===== src/rtl/mul8_seq_pkg.sv =====
// Shared CPU definitions for the multi-cycle MUL stage: state encoding,
// write-back byte select encoding and the default datapath width.
package mul8_seq_pkg;

  localparam int DATA_W = 8;

  typedef enum logic [1:0] {
    ST_IDLE  = 2'd0,
    ST_CALC  = 2'd1,
    ST_WB_LO = 2'd2,
    ST_WB_HI = 2'd3
  } state_t;

  localparam logic SEL_LO = 1'b0;
  localparam logic SEL_HI = 1'b1;

endpackage


===== src/rtl/mul8_seq_add_w.sv =====
// WIDTH-bit unsigned adder with carry-out; reused by the ALU.
module add_w #(
  parameter int WIDTH = 8
) (
  input  logic [WIDTH-1:0] a,
  input  logic [WIDTH-1:0] b,
  output logic [WIDTH-1:0] sum,
  output logic             cout
);

  assign {cout, sum} = {1'b0, a} + {1'b0, b};

endmodule


===== src/rtl/mul8_seq.sv =====
// Shift-add unsigned multiplier: WIDTH iterations, then the product is
// streamed out low byte first, high byte second, toward the reg8 pair.
module mul8_seq
  import mul8_seq_pkg::*;
#(
  parameter int WIDTH = DATA_W
) (
  input  logic               CLK,
  input  logic               RST_N,
  input  logic               START,
  input  logic [WIDTH-1:0]   A,
  input  logic [WIDTH-1:0]   B,
  output logic               BUSY,
  output logic               DONE,
  output logic [2*WIDTH-1:0] P,
  output logic [WIDTH-1:0]   WB_D,
  output logic               WB_WE,
  output logic               WB_SEL
);

  localparam int CNT_W = (WIDTH > 1) ? $clog2(WIDTH) : 1;
  localparam logic [CNT_W-1:0] CNT_LAST = CNT_W'(WIDTH - 1);

  state_t               state_r;
  logic [WIDTH-1:0]     mcand_r;
  logic [2*WIDTH-1:0]   prod_r;
  logic [CNT_W-1:0]     cnt_r;
  logic [2*WIDTH-1:0]   p_r;
  logic [WIDTH-1:0]     wb_d_r;
  logic                 wb_we_r;
  logic                 wb_sel_r;
  logic                 busy_r;
  logic                 done_r;

  logic [WIDTH-1:0]     addend_s;
  logic [WIDTH-1:0]     sum_s;
  logic                 carry_s;
  logic [2*WIDTH-1:0]   prod_next_s;

  // Multiplicand is added only when the current multiplier bit is set.
  always_comb begin
    addend_s = {WIDTH{1'b0}};
    if (prod_r[0]) begin
      addend_s = mcand_r;
    end else begin
      addend_s = {WIDTH{1'b0}};
    end
  end

  add_w #(.WIDTH(WIDTH)) u_add (
    .a    (prod_r[2*WIDTH-1:WIDTH]),
    .b    (addend_s),
    .sum  (sum_s),
    .cout (carry_s)
  );

  // The carry becomes the new MSB as the partial product shifts right.
  assign prod_next_s = {carry_s, sum_s, prod_r[WIDTH-1:1]};

  // Control FSM, datapath registers and registered Moore outputs.
  always_ff @(posedge CLK or negedge RST_N) begin
    if (!RST_N) begin
      state_r  <= ST_IDLE;
      mcand_r  <= {WIDTH{1'b0}};
      prod_r   <= {(2*WIDTH){1'b0}};
      cnt_r    <= {CNT_W{1'b0}};
      p_r      <= {(2*WIDTH){1'b0}};
      wb_d_r   <= {WIDTH{1'b0}};
      wb_we_r  <= 1'b0;
      wb_sel_r <= SEL_LO;
      busy_r   <= 1'b0;
      done_r   <= 1'b0;
    end else begin
      case (state_r)
        ST_IDLE: begin
          if (START) begin
            mcand_r <= A;
            prod_r  <= {{WIDTH{1'b0}}, B};
            cnt_r   <= {CNT_W{1'b0}};
            busy_r  <= 1'b1;
            state_r <= ST_CALC;
          end
        end
        ST_CALC: begin
          prod_r <= prod_next_s;
          cnt_r  <= cnt_r + CNT_W'(1);
          if (cnt_r == CNT_LAST) begin
            p_r      <= prod_next_s;
            wb_we_r  <= 1'b1;
            wb_sel_r <= SEL_LO;
            wb_d_r   <= prod_next_s[WIDTH-1:0];
            state_r  <= ST_WB_LO;
          end
        end
        ST_WB_LO: begin
          wb_we_r  <= 1'b1;
          wb_sel_r <= SEL_HI;
          wb_d_r   <= p_r[2*WIDTH-1:WIDTH];
          done_r   <= 1'b1;
          state_r  <= ST_WB_HI;
        end
        ST_WB_HI: begin
          wb_we_r  <= 1'b0;
          wb_sel_r <= SEL_LO;
          wb_d_r   <= {WIDTH{1'b0}};
          done_r   <= 1'b0;
          busy_r   <= 1'b0;
          state_r  <= ST_IDLE;
        end
        default: begin
          wb_we_r  <= 1'b0;
          wb_sel_r <= SEL_LO;
          wb_d_r   <= {WIDTH{1'b0}};
          done_r   <= 1'b0;
          busy_r   <= 1'b0;
          state_r  <= ST_IDLE;
        end
      endcase
    end
  end

  assign BUSY   = busy_r;
  assign DONE   = done_r;
  assign P      = p_r;
  assign WB_D   = wb_d_r;
  assign WB_WE  = wb_we_r;
  assign WB_SEL = wb_sel_r;

endmodule

===== config.mk =====
export PLATFORM = ihp-sg13g2
export DESIGN_NAME = mul8_seq
export DESIGN_NICKNAME = d
export VERILOG_FILES = /design/src/rtl/mul8_seq_pkg.sv /design/src/rtl/mul8_seq_add_w.sv /design/src/rtl/mul8_seq.sv
export SDC_FILE = /design/constraint.sdc
export NUM_CORES = 1
export LEC_CHECK = 0
export ABC_AREA = 1
export BUFFER_PORTS_ARGS = -buffer_cell sg13g2_buf_2
export CORE_UTILIZATION = 60
export DETAILED_ROUTE_END_ITERATION = 10
export PLACE_DENSITY = 0.82
export SKIP_CTS_REPAIR_TIMING = 1
export SLEW_MARGIN = 20
export SYNTH_ARGS = -nofsm -noshare
export SYNTH_HDL_FRONTEND = slang
export SYNTH_HIERARCHICAL = 1
export SYNTH_SLANG_ARGS = --single-unit

===== constraint.sdc =====
create_clock -name CLK -period 3.6 [get_ports CLK]
set_clock_uncertainty 0.05 [all_clocks]
set_input_delay 0.18 -clock CLK [delete_from_list [all_inputs] [get_ports CLK]]
set_output_delay 0.18 -clock CLK [all_outputs]
set_load 0.005 [all_outputs]

==> results of run 1 <==
## layout make-up
type,instances,area (um2)
fillers,348,1810
flip-flops and latches,57,2790
clock buffers,17,392
repair buffers,82,751
inverters,34,191
clock inverters,7,38.1
multi-input cells,218,1960
## cell usage in the layout (no fill, tap or decap), drive strengths merged
cell / instances
a22oi: 2
a21oi: 4
dlygate4sd3: 8
xnor2: 1
buf: 91
mux2: 8
nand2: 118
nor2: 7
nor2b: 2
nand3: 27
a21o: 1
inv: 41
dfrbpq: 57
o21ai: 36
xor2: 12
## critical path, delay by kind of cell, from the launching register on
| family | cells | cell delay [ns] |
|---|---|---|
| AOI/OAI and AO/OA | 2 | 0.29 |
| buffers and inverters | 3 | 0.28 |
| DFF | 1 | 0.18 |
| and+or+nand+nor | 14 | 0.81 |
## layer usage
layer / wire length, um / part of all wire (%)
Metal2: 5100 / 55
Metal3: 3900 / 42
Metal4: 233 / 2.5
Metal5: 0 / 0
## registers in the layout (all words and copies together) (netlist names)
register  flops
P            16
DONE          1
mcand_r       8
WB_WE         1
WB_D          8
WB_SEL        1
cnt_r         3
BUSY          1
state_r       2
prod_r       16
## logic make-up after synthesis
logic type                after synthesis  share of synthesized area [%]
and+or+nand+nor                       154                           24.1
AOI/OAI and AO/OA                      43                           7.96
muxes                                   8                           2.87
DFF                                    57                           55.2
buffers and inverters                  47                           6.13
xor gates and xnor gates               13                           3.73
## report_power, final
group          switching [mW]  internal, mW  total [mW]
Clock                   0.182         0.340       0.522
Sequential              0.122          1.25        1.37
Combinational           0.487         0.335       0.821
## metrics by stage
stage                     hold WS, ns  worst slack (ns)  power (mW)
final                          0.0413              1.85        2.72
after global routing           0.0166              1.69        2.88
after CTS                     -0.0144              1.88        2.72
after detailed placement        0.231              1.93        2.18
after global placement          0.228              2.08        2.15
after floorplan                 0.220              2.17        1.90
## final timing paths
check | start | to | cells after the start
worst max-delay path | prod_r[0] | P[14] | 19
min in group CLK | B[1] | prod_r[1] | 5
worst min-delay path | RST_N | P[4] | 1
worst min register to register | P[2] | P[2] | 2
max in group asynchronous | RST_N | P[11] | 4
worst max register to register | prod_r[0] | P[14] | 19
==> qor.tcl, run 1 <==
set qor(status) {finished with violations}
set qor(violated_checks) {max-fanout violations}
set qor(vias_per_cell) 5.70
set qor(groute.usage.overall_pct) 8.36
set qor(detailed_place_hpwl_mm) 7.07
set qor(synth_top_flop_cell) {dfrbpq_1}
set qor(postSynthRegisterBits) 57
set qor(core-area_um2) 7930
set qor(fp.dieH_um) 127
set qor(grt_start_max_net_pins) 17
set qor(static_leakage_power_nw) 154
set qor(cts-htree-levels) 4
set qor(fraction_of_final_layout_cells_with_drive_strength_greater_than_1_pct) 19.0
set qor(post_synthesis_cell_count) 322
set qor(synth.yosys.warnings) 4
set qor(post_synth_num_cell_types) 20
set qor(post_route_drc) 0
set qor(drv.max_cap_violation_count) 0
set qor(worst_ep_required_time_ns) 3.73
set qor(die_area_um2) 16100
set qor(synth_area_um2) 5060
set qor(synthDominantCellAreaShare_pct) 55.2
set qor(critical_path_class) {flop to flop}
set qor(cts_num_sinks) 57
set qor(number_of_antenna_violating_nets_in_the_routed_design) 0
set qor(root_buf_cell) {buf_4}
set qor(die-width_um) 127
set qor(globalRoute.busiestLayer) {Metal2}
set qor(insertion_delay_ns) 0.33
set qor(grt.metal2_usage_pct) 21.5
set qor(gpl.final_weighted_congestion) 0.475
set qor(final-setup-viol-count) 0
set qor(nets) 429
set qor(floorplan.tapcells) 0
set qor(timing.critical_path.fanout_max) 8
set qor(synth_commonest_cells) {nand2_1 (106), dfrbpq_1 (57), o21ai_1 (36)}
set qor(grt_pass1_vias) 2347
set qor(max_slew.worst_pin.slew_ns) 0.251
set qor(critical_path_arrival_ns) 1.88
set qor(timing.critical_path.mode_cell) {nand2_2}
set qor(crit_path_start_kind) {flop}
set qor(area_delta_synth_final_pct) 21.0
set qor(tritoncts) {done}
set qor(finish.cell_count_without_fillers) 415
set qor(clk_path_buf_depth) 2
set qor(slew_violations) 0
set qor(ys_seq_area_share_pct) 55.2
set qor(path_clk_slew_ns) 0.03
set qor(rsz0062_at_grt) {no}
set qor(io_pins) 47
set qor(fp-row-count) 23
set qor(port_buffer_cells) 46
set qor(globalRoutemetal3Util_pct) 12.8
set qor(grt.metal4_usage_pct) 0.148
set qor(post-synth-top-count-cell) {nand2_1}
set qor(post_drt_wl_per_cell_um) 22.2
set qor(netlist.top_cell.by_area) {dfrbpq_1}
set qor(cts_buffers) 17
set qor(first_drt_pass_iteration_count) 4
set qor(antenna_diode_count) 0
set qor(worst-r2r-setup-slack_ns) 1.85
set qor(dr.first_iter.drc_count) 88
set qor(hold_class) {input pin to async pin}
set qor(grt_first_pass_wirelength_mm) 14.7
set qor(powerDensity_nw_per_um2) 444
set qor(peakVddDrop_v) 0.00625
set qor(layout.core_utilization_pct) 77.2
set qor(finalCriticalPeriod_ns) 1.75
set qor(placed_instance_count) 383
set qor(max_clock_freq_mhz) 572
set qor(synthesis.nets) 341
set qor(syn_area_per_cell_um2) 15.7
set qor(slew_headroom_pct) 90.0
set qor(final_tns_setup_ns) 0
set qor(fanout_violations) 1
set qor(placement.cell_area_um2) 5560
set qor(critical_path.endpoint_type) {flop}
set qor(timing.final.hold_violations) 0
set qor(totalWireLength_mm) 9.23
set qor(post_synth_main_area_contributors) {dfrbpq_1 (55%), nand2_1 (15%), o21ai_1 (6.5%)}
set qor(initial_core_util_pct) 63.8
set qor(gr-total-overflow) 0
set qor(critPathSlowestCell) {dfrbpq_1}
set qor(cp_cell_sequence) {buf_1, nand2_1, inv_1, nand2_2, o21ai_1, nand2_1, nand2_2, nand2_2, nand2_2, nand2_2, nand2_2, nand2_2, nand2_2, nand2_2, nand2_2, nand2_1, nand2_1, inv_1, o21ai_1}
set qor(fin_crit_sh_pct) 48.6
set qor(vias) 2365
set qor(antenna_found_initial) 0
set qor(final_area_um2) 6120
set qor(critical_path.max_stage_delay_ns) 0.18
(Power assumes the default switching activity.)
==> run 2: changes to the inputs <==
--- a/config.mk
+++ b/config.mk
@@ -7,9 +7,9 @@
 export LEC_CHECK = 0
 export ABC_AREA = 1
 export BUFFER_PORTS_ARGS = -buffer_cell sg13g2_buf_2
-export CORE_UTILIZATION = 60
+export CORE_UTILIZATION = 56
 export DETAILED_ROUTE_END_ITERATION = 10
-export PLACE_DENSITY = 0.82
+export PLACE_DENSITY = 0.77
 export SKIP_CTS_REPAIR_TIMING = 1
 export SLEW_MARGIN = 20
 export SYNTH_ARGS = -nofsm -noshare
==> constraint.sdc (replaced) <==
create_clock -name CLK -period 1.7 [get_ports CLK]
set_clock_uncertainty 0.05 [all_clocks]
set_input_delay 0.085 -clock CLK [delete_from_list [all_inputs] [get_ports CLK]]
set_output_delay 0.085 -clock CLK [all_outputs]
set_load 0.005 [all_outputs]
==> qor.tcl, run 2 (same netlist as run 1, synthesis figures left out) <==
set qor(cts_buffers) 17 ;# unchanged
set qor(critical_path_class) {flop to flop}
set qor(most_frequent_cells_in_the_layout) {nand2_1 (106), dfrbpq_1 (57), buf_2 (47), inv_1 (40), o21ai_1 (36)}
set qor(totalWireLength_mm) 9.48 ;# +2.8%
set qor(pre_cts_slack_ns) 0.155 ;# -1.77 ns
set qor(fin_crit_sh_pct) 87.6 ;# +39 points
set qor(port_buffer_cells) 46 ;# unchanged
set qor(grt_pass1_vias) 2387 ;# +1.7%
set qor(fp.dieH_um) 130 ;# +2.5%
set qor(floorplan.tapcells) 0 ;# unchanged
set qor(finalHoldWorstSlack_ns) 0.243 ;# +0.202 ns
set qor(layout.core_utilization_pct) 74.0 ;# -3.2 points
set qor(dr.first_iter.drc_count) 119 ;# +35%
set qor(peakVddDrop_v) 0.00750 ;# +20%
set qor(number_of_antenna_violating_nets_in_the_routed_design) 0 ;# unchanged
set qor(cp_cell_sequence) {nand2_1, inv_1, nand2_2, o21ai_1, nand2_1, nand2_2, nand2_2, nand2_2, nand2_2, nand2_2, nand2_2, nand2_2, nand2_2, nand2_2, nand2_1, nand2_1, inv_1, o21ai_1}
set qor(die-width_um) 130 ;# +2.5%
set qor(drv.max_cap_violation_count) 0 ;# unchanged
set qor(worst_ep_required_time_ns) 1.85 ;# -1.88 ns
set qor(fp-row-count) 24 ;# +4.3%
set qor(rsz0062_at_grt) {no}
set qor(grt_start_max_net_pins) 17 ;# unchanged
set qor(critPathSlowestCell) {dfrbpq_1}
set qor(final-setup-viol-count) 0 ;# unchanged
set qor(fin_ws_ns) 0.210 ;# -1.64 ns
set qor(cts-htree-levels) 4 ;# unchanged
set qor(startpoint) {prod_r[0]}
set qor(hold_class) {flop to flop}
set qor(placement.cell_area_um2) 5610 ;# +0.91%
set qor(cp_top_family) {simple AND/OR/NAND/NOR gates}
set qor(hold_path.startpoint) {cnt_r[2]}
set qor(max_slew.worst_pin.slew_ns) 0.350 ;# +0.0987 ns
set qor(initial_core_util_pct) 59.0 ;# -4.8 points
set qor(vias) 2412 ;# +2.0%
set qor(die_area_um2) 16900 ;# +5.2%
set qor(max_clock_freq_mhz) 671 ;# +17%
set qor(gpl.final_weighted_congestion) 0.478 ;# +0.72%
set qor(timing.final.hold_violations) 0 ;# unchanged
set qor(vias_per_cell) 5.57 ;# -2.3%
set qor(timing.critical_path.mode_cell) {nand2_2}
set qor(crit_path_start_kind) {flop}
set qor(core-area_um2) 8580 ;# +8.2%
set qor(grt.metal4_usage_pct) 0 ;# -0.15 points
set qor(antenna_diode_count) 0 ;# unchanged
set qor(critical_path.max_stage_delay_ns) 0.20 ;# +0.02 ns
set qor(timing.critical_path.fanout_max) 3 ;# -5
set qor(timing.critical_path.buf_inv) 2 ;# -1
set qor(post_drt_wl_per_cell_um) 21.9 ;# -1.5%
set qor(fanout_violations) 1 ;# unchanged
set qor(layout_commonest_cell) {nand2_1}
set qor(insertion_delay_ns) 0.33 ;# about the same
set qor(detailed_place_hpwl_mm) 7.08 ;# +0.11%
set qor(io_pins) 47 ;# unchanged
set qor(globalRoutemetal3Util_pct) 11.9 ;# -0.93 points
set qor(nets) 447 ;# +4.2%
set qor(globalRoute.busiestLayer) {Metal2}
set qor(gr-total-overflow) 0 ;# unchanged
set qor(finalCriticalPeriod_ns) 1.49 ;# -0.258 ns
set qor(critical_path.endpoint_type) {flop}
set qor(cts_num_sinks) 57 ;# unchanged
set qor(status) {finished with violations}
set qor(groute.usage.overall_pct) 7.98 ;# -0.38 points
set qor(critical_path_arrival_ns) 1.64 ;# -0.24 ns
set qor(grt_first_pass_wirelength_mm) 15.1 ;# +2.9%
set qor(tritoncts) {done}
set qor(path_clk_slew_ns) 0.03 ;# about the same
set qor(post_route_drc) 0 ;# unchanged
set qor(powerDensity_nw_per_um2) 910 ;# +110%
set qor(worst_r2r_startpoint) {prod_r[0]}
set qor(violated_checks) {max-fanout violations}
set qor(grt.metal2_usage_pct) 21.3 ;# -0.29 points
set qor(final_area_um2) 6340 ;# +3.6%
set qor(slew_headroom_pct) 86.0 ;# -3.9 points
set qor(first_drt_pass_iteration_count) 4 ;# unchanged
set qor(antenna_found_initial) 0 ;# unchanged
set qor(final_tns_setup_ns) 0 ;# unchanged
set qor(root_buf_cell) {buf_4}
set qor(static_leakage_power_nw) 184 ;# +19%
set qor(area_delta_synth_final_pct) 25.4
set qor(slew_violations) 0 ;# unchanged
set qor(fraction_of_final_layout_cells_with_drive_strength_greater_than_1_pct) 18.5 ;# -0.56 points
set qor(filler_cell_count) 393 ;# +13%
set qor(clk_path_buf_depth) 2 ;# unchanged
[run 2: cell count changes in the layout (fill, tap and decap cells not counted), sizes merged]
| cell | before | now |
|---|---|---|
| dlygate4sd3 | 8 | 18 |
| buf | 91 | 99 |
[run 2: path summary, 6_finish.rpt]
check / to / slack, ns / cells past startpoint
min in group asynchronous: P[2] / 0.29 / 2
setup reg to reg: prod_r[14] / 0.21 / 18
hold / removal: cnt_r[2] / 0.24 / 2
hold reg to reg: cnt_r[2] / 0.24 / 2
max in group asynchronous: cnt_r[0] / 0.80 / 4
setup / recovery: prod_r[14] / 0.21 / 18
[run 2: cell type report]
class / count / area [um2] / share of cell area, %
clock inverter: 7 / 38.1 / 0.601
multi-input combinational: 218 / 1960 / 30.9
sequential: 57 / 2790 / 44.0
clock buffer: 17 / 392 / 6.18
timing repair buffer: 100 / 974 / 15.4
inverter: 34 / 191 / 3.00
[run 2: power by group]
group,internal [mW],switching [mW]
Clock,0.720,0.392
Combinational,0.732,1.02
Sequential,2.65,0.264
[run 2: worst reg2reg max path, stage by stage (launching register included)]
cell	delay [ns]
dfrbpq_1	0.20
nand2_1	0.05
inv_1	0.06
nand2_2	0.07
o21ai_1	0.17
nand2_1	0.10
nand2_2	0.05
nand2_2	0.05
nand2_2	0.05
nand2_2	0.05
nand2_2	0.04
nand2_2	0.05
nand2_2	0.06
nand2_2	0.06
nand2_2	0.04
nand2_1	0.05
nand2_1	0.04
inv_1	0.05
o21ai_1	0.09
[run 2: metrics by stage]
| step | power (mW) | cells |
|---|---|---|
| global route | 6.15 | 433 |
| finish | 5.77 | 433 |
| detailed placement | 4.63 | 390 |
| floorplan | 4.02 | 322 |
| global placement | 4.56 | 390 |
| CTS | 5.77 | 414 |
[run 2: per-layer routing]
layer / vias to the layer above / routed length (um) / share of wire, %
Metal2: 1085 / 5180 / 55
Metal3: 41 / 3980 / 42
Metal1: 1286 / - / -
Metal4: 0 / 316 / 3.3
Metal5: - / 0 / 0
==> run 3: changes to the inputs <==
--- a/config.mk
+++ b/config.mk
@@ -7,6 +7,7 @@
 export LEC_CHECK = 0
 export ABC_AREA = 1
 export BUFFER_PORTS_ARGS = -buffer_cell sg13g2_buf_2
+export CORE_MARGIN = 24
 export CORE_UTILIZATION = 56
 export DETAILED_ROUTE_END_ITERATION = 10
 export PLACE_DENSITY = 0.77
==> qor.tcl, run 3 (same netlist as run 1, synthesis figures left out) <==
set qor(status) {finished with violations}
set qor(cp_top_family) {simple AND/OR/NAND/NOR gates}
set qor(finalCriticalPeriod_ns) 1.50 ;# +0.0145 ns
set qor(io_pins) 47 ;# unchanged
set qor(placement.cell_area_um2) 5590 ;# -0.39%
set qor(critPathSlowestCell) {dfrbpq_1}
set qor(final-setup-viol-count) 0 ;# unchanged
set qor(post_drt_wl_per_cell_um) 22.1 ;# +0.78%
set qor(cp_cell_sequence) {buf_1, nand2_1, inv_1, xor2_1, nand2_1, nand2_2, nand2_2, nand2_2, nand2_2, nand2_2, nand2_2, nand2_2, nand2_2, nand2_2, nand2_1, nand2_1, inv_1, o21ai_1}
set qor(timing.hold.worst_endpoint) {P[7]}
set qor(layout_commonest_cell) {nand2_1}
set qor(dr.first_iter.drc_count) 200 ;# +68%
set qor(finish.cell_count_without_fillers) 429 ;# -0.92%
set qor(power.share.sequential_pct) 50.6 ;# about the same
set qor(metal2_length_mm) 5.15 ;# -0.56%
set qor(antenna_diode_count) 0 ;# unchanged
set qor(grt_first_pass_wirelength_mm) 14.5 ;# -4.2%
set qor(sw_pwr_mw) 1.64 ;# -1.6%
set qor(insertion_delay_ns) 0.33 ;# about the same
set qor(worst_ep_required_time_ns) 1.85 ;# about the same
set qor(fin_crit_sh_pct) 88.5 ;# +0.85 points
set qor(cts-htree-levels) 4 ;# unchanged
set qor(grt_pass1_vias) 2269 ;# -4.9%
set qor(critical_path_class) {flop to flop}
set qor(fp-row-count) 24 ;# unchanged
set qor(grt_start_max_net_pins) 17 ;# unchanged
set qor(hold_class) {flop to flop}
set qor(powerDensity_nw_per_um2) 909 ;# -0.16%
set qor(p_clk_share_pct) 19.4 ;# about the same
set qor(finalHoldWorstSlack_ns) 0.237 ;# -0.00568 ns
set qor(netSwitchingFraction_pct) 28.7 ;# -0.28 points
set qor(antenna_found_initial) 0 ;# unchanged
set qor(vias) 2322 ;# -3.7%
set qor(timing.final.hold_violations) 0 ;# unchanged
set qor(root_buf_cell) {buf_4}
set qor(number_of_antenna_violating_nets_in_the_routed_design) 0 ;# unchanged
set qor(die-width_um) 143 ;# +10%
set qor(slew_headroom_pct) 85.8 ;# -0.23 points
set qor(fanout_violations) 1 ;# unchanged
set qor(port_buffer_cells) 46 ;# unchanged
set qor(crit_path_start_kind) {flop}
set qor(cts_buffers) 17 ;# unchanged
set qor(placed_instance_count) 387 ;# -0.77%
set qor(r2r_end) {P[15]}
set qor(timing.critical_path.fanout_max) 6 ;# +3
set qor(final_tns_setup_ns) 0 ;# unchanged
set qor(tritoncts) {done}
set qor(reg2regPathDepth) 18 ;# unchanged
set qor(static_leakage_power_nw) 186 ;# +1.2%
set qor(gpl.final_weighted_congestion) 0.471 ;# -1.5%
set qor(timing.critical_path.mode_cell) {nand2_2}
set qor(floorplan.tapcells) 0 ;# unchanged
set qor(whs_path_depth) 2 ;# unchanged
set qor(die_area_um2) 20500 ;# +21%
set qor(area_delta_synth_final_pct) 24.8
set qor(cell_internal_pwr_mw) 4.09 ;# -0.25%
set qor(max_clock_freq_mhz) 665 ;# -0.97%
set qor(final_area_um2) 6310 ;# -0.49%
set qor(path_clk_slew_ns) 0.03 ;# about the same
set qor(groute.usage.overall_pct) 6.61 ;# -1.4 points
set qor(rsz0062_at_grt) {no}
set qor(worst_r2r_startpoint) {prod_r[0]}
set qor(critical_path.max_stage_delay_ns) 0.20 ;# about the same
set qor(initial_core_util_pct) 58.7 ;# -0.30 points
set qor(worst-r2r-setup-slack_ns) 0.20 ;# about the same
set qor(detailed_place_hpwl_mm) 7.08 ;# unchanged
set qor(totalWireLength_mm) 9.47 ;# -0.15%
set qor(most_frequent_cells_in_the_layout) {nand2_1 (106), dfrbpq_1 (57), buf_2 (46), inv_1 (40), o21ai_1 (36)}
set qor(hold_path.startpoint) {P[7]}
set qor(vias_per_cell) 5.41 ;# -2.8%
set qor(violated_checks) {max-fanout violations}
set qor(post_route_drc) 0 ;# unchanged
set qor(fp.dieH_um) 143 ;# +10%
set qor(slew_violations) 0 ;# unchanged
set qor(peakVddDrop_v) 0.0105 ;# +40%
set qor(first_drt_pass_iteration_count) 4 ;# unchanged
set qor(combPwrFrac_pct) 30.0 ;# -0.3 points
set qor(cts_num_sinks) 57 ;# unchanged
set qor(critical_path.endpoint_type) {flop}
set qor(timing.critical_path.buf_inv) 3 ;# +1
set qor(drv.max_cap_violation_count) 0 ;# unchanged
set qor(nets) 443 ;# -0.89%
set qor(max_slew.worst_pin.slew_ns) 0.356 ;# +0.00572 ns
set qor(critical_path_arrival_ns) 1.65 ;# about the same
set qor(fraction_of_final_layout_cells_with_drive_strength_greater_than_1_pct) 18.4 ;# -0.061 points
set qor(metal3WireLength_mm) 4.07 ;# +2.3%
set qor(gr-total-overflow) 0 ;# unchanged
set qor(core-area_um2) 8620 ;# +0.51%
set qor(routed_wl_metal4_um) 235 ;# -26%
set qor(clk_path_buf_depth) 2 ;# unchanged
## run 3: changes by cell type in the layout (fill, tap and decap cells not counted), sizes merged
cell	previous run	this run
buf	99	95
## run 3: worst max-delay path by stage
stage / from / end / depth (start not counted)
2_1_floorplan: prod_r[0] / prod_r[15] / 19
3_3_place_gp: prod_r[0] / P[14] / 18
3_5_place_dp: prod_r[0] / P[14] / 18
4_1_cts: prod_r[0] / prod_r[15] / 18
5_1_grt: prod_r[0] / P[15] / 18
6_report: prod_r[0] / P[15] / 18
## run 3: metrics by stage
stage	power (mW)	utilization [%]	worst slack [ns]
floorplan	4.02	-	0.267
global placement	4.56	64.8	0.248
detailed placement	4.61	64.8	0.213
CTS	5.75	69.8	0.191
global route	6.11	73.2	0.000695
finish	5.74	73.2	0.195
## run 3: routing by layer
metal | track usage (%) | part of all wire, %
Metal5 | 0 | 0.074
Metal4 | 0 | 2.5
Metal3 | 10.4 | 43
Metal2 | 16.7 | 54
## run 3: layout make-up
cell class,count,area (um2)
clock buffers,17,392
flip-flops and latches,57,2790
inverters,34,191
clock inverters,7,38.1
fillers,406,2310
multi-input cells,218,1960
repair buffers,96,943
## run 3: power groups by stage
stage	Clock, mW	Combinational [mW]	Sequential [mW]
after floorplan	0	1.17	2.85
after global placement	0	1.65	2.91
after detailed placement	0	1.69	2.92
after CTS	1.13	1.71	2.91
after global routing	1.19	1.96	2.96
final	1.11	1.72	2.90
## run 3: worst min-delay path: stages (launching register included)
cell	delay (ns)
dfrbpq_1	0.17
nand2_1	0.04
o21ai_1	0.04
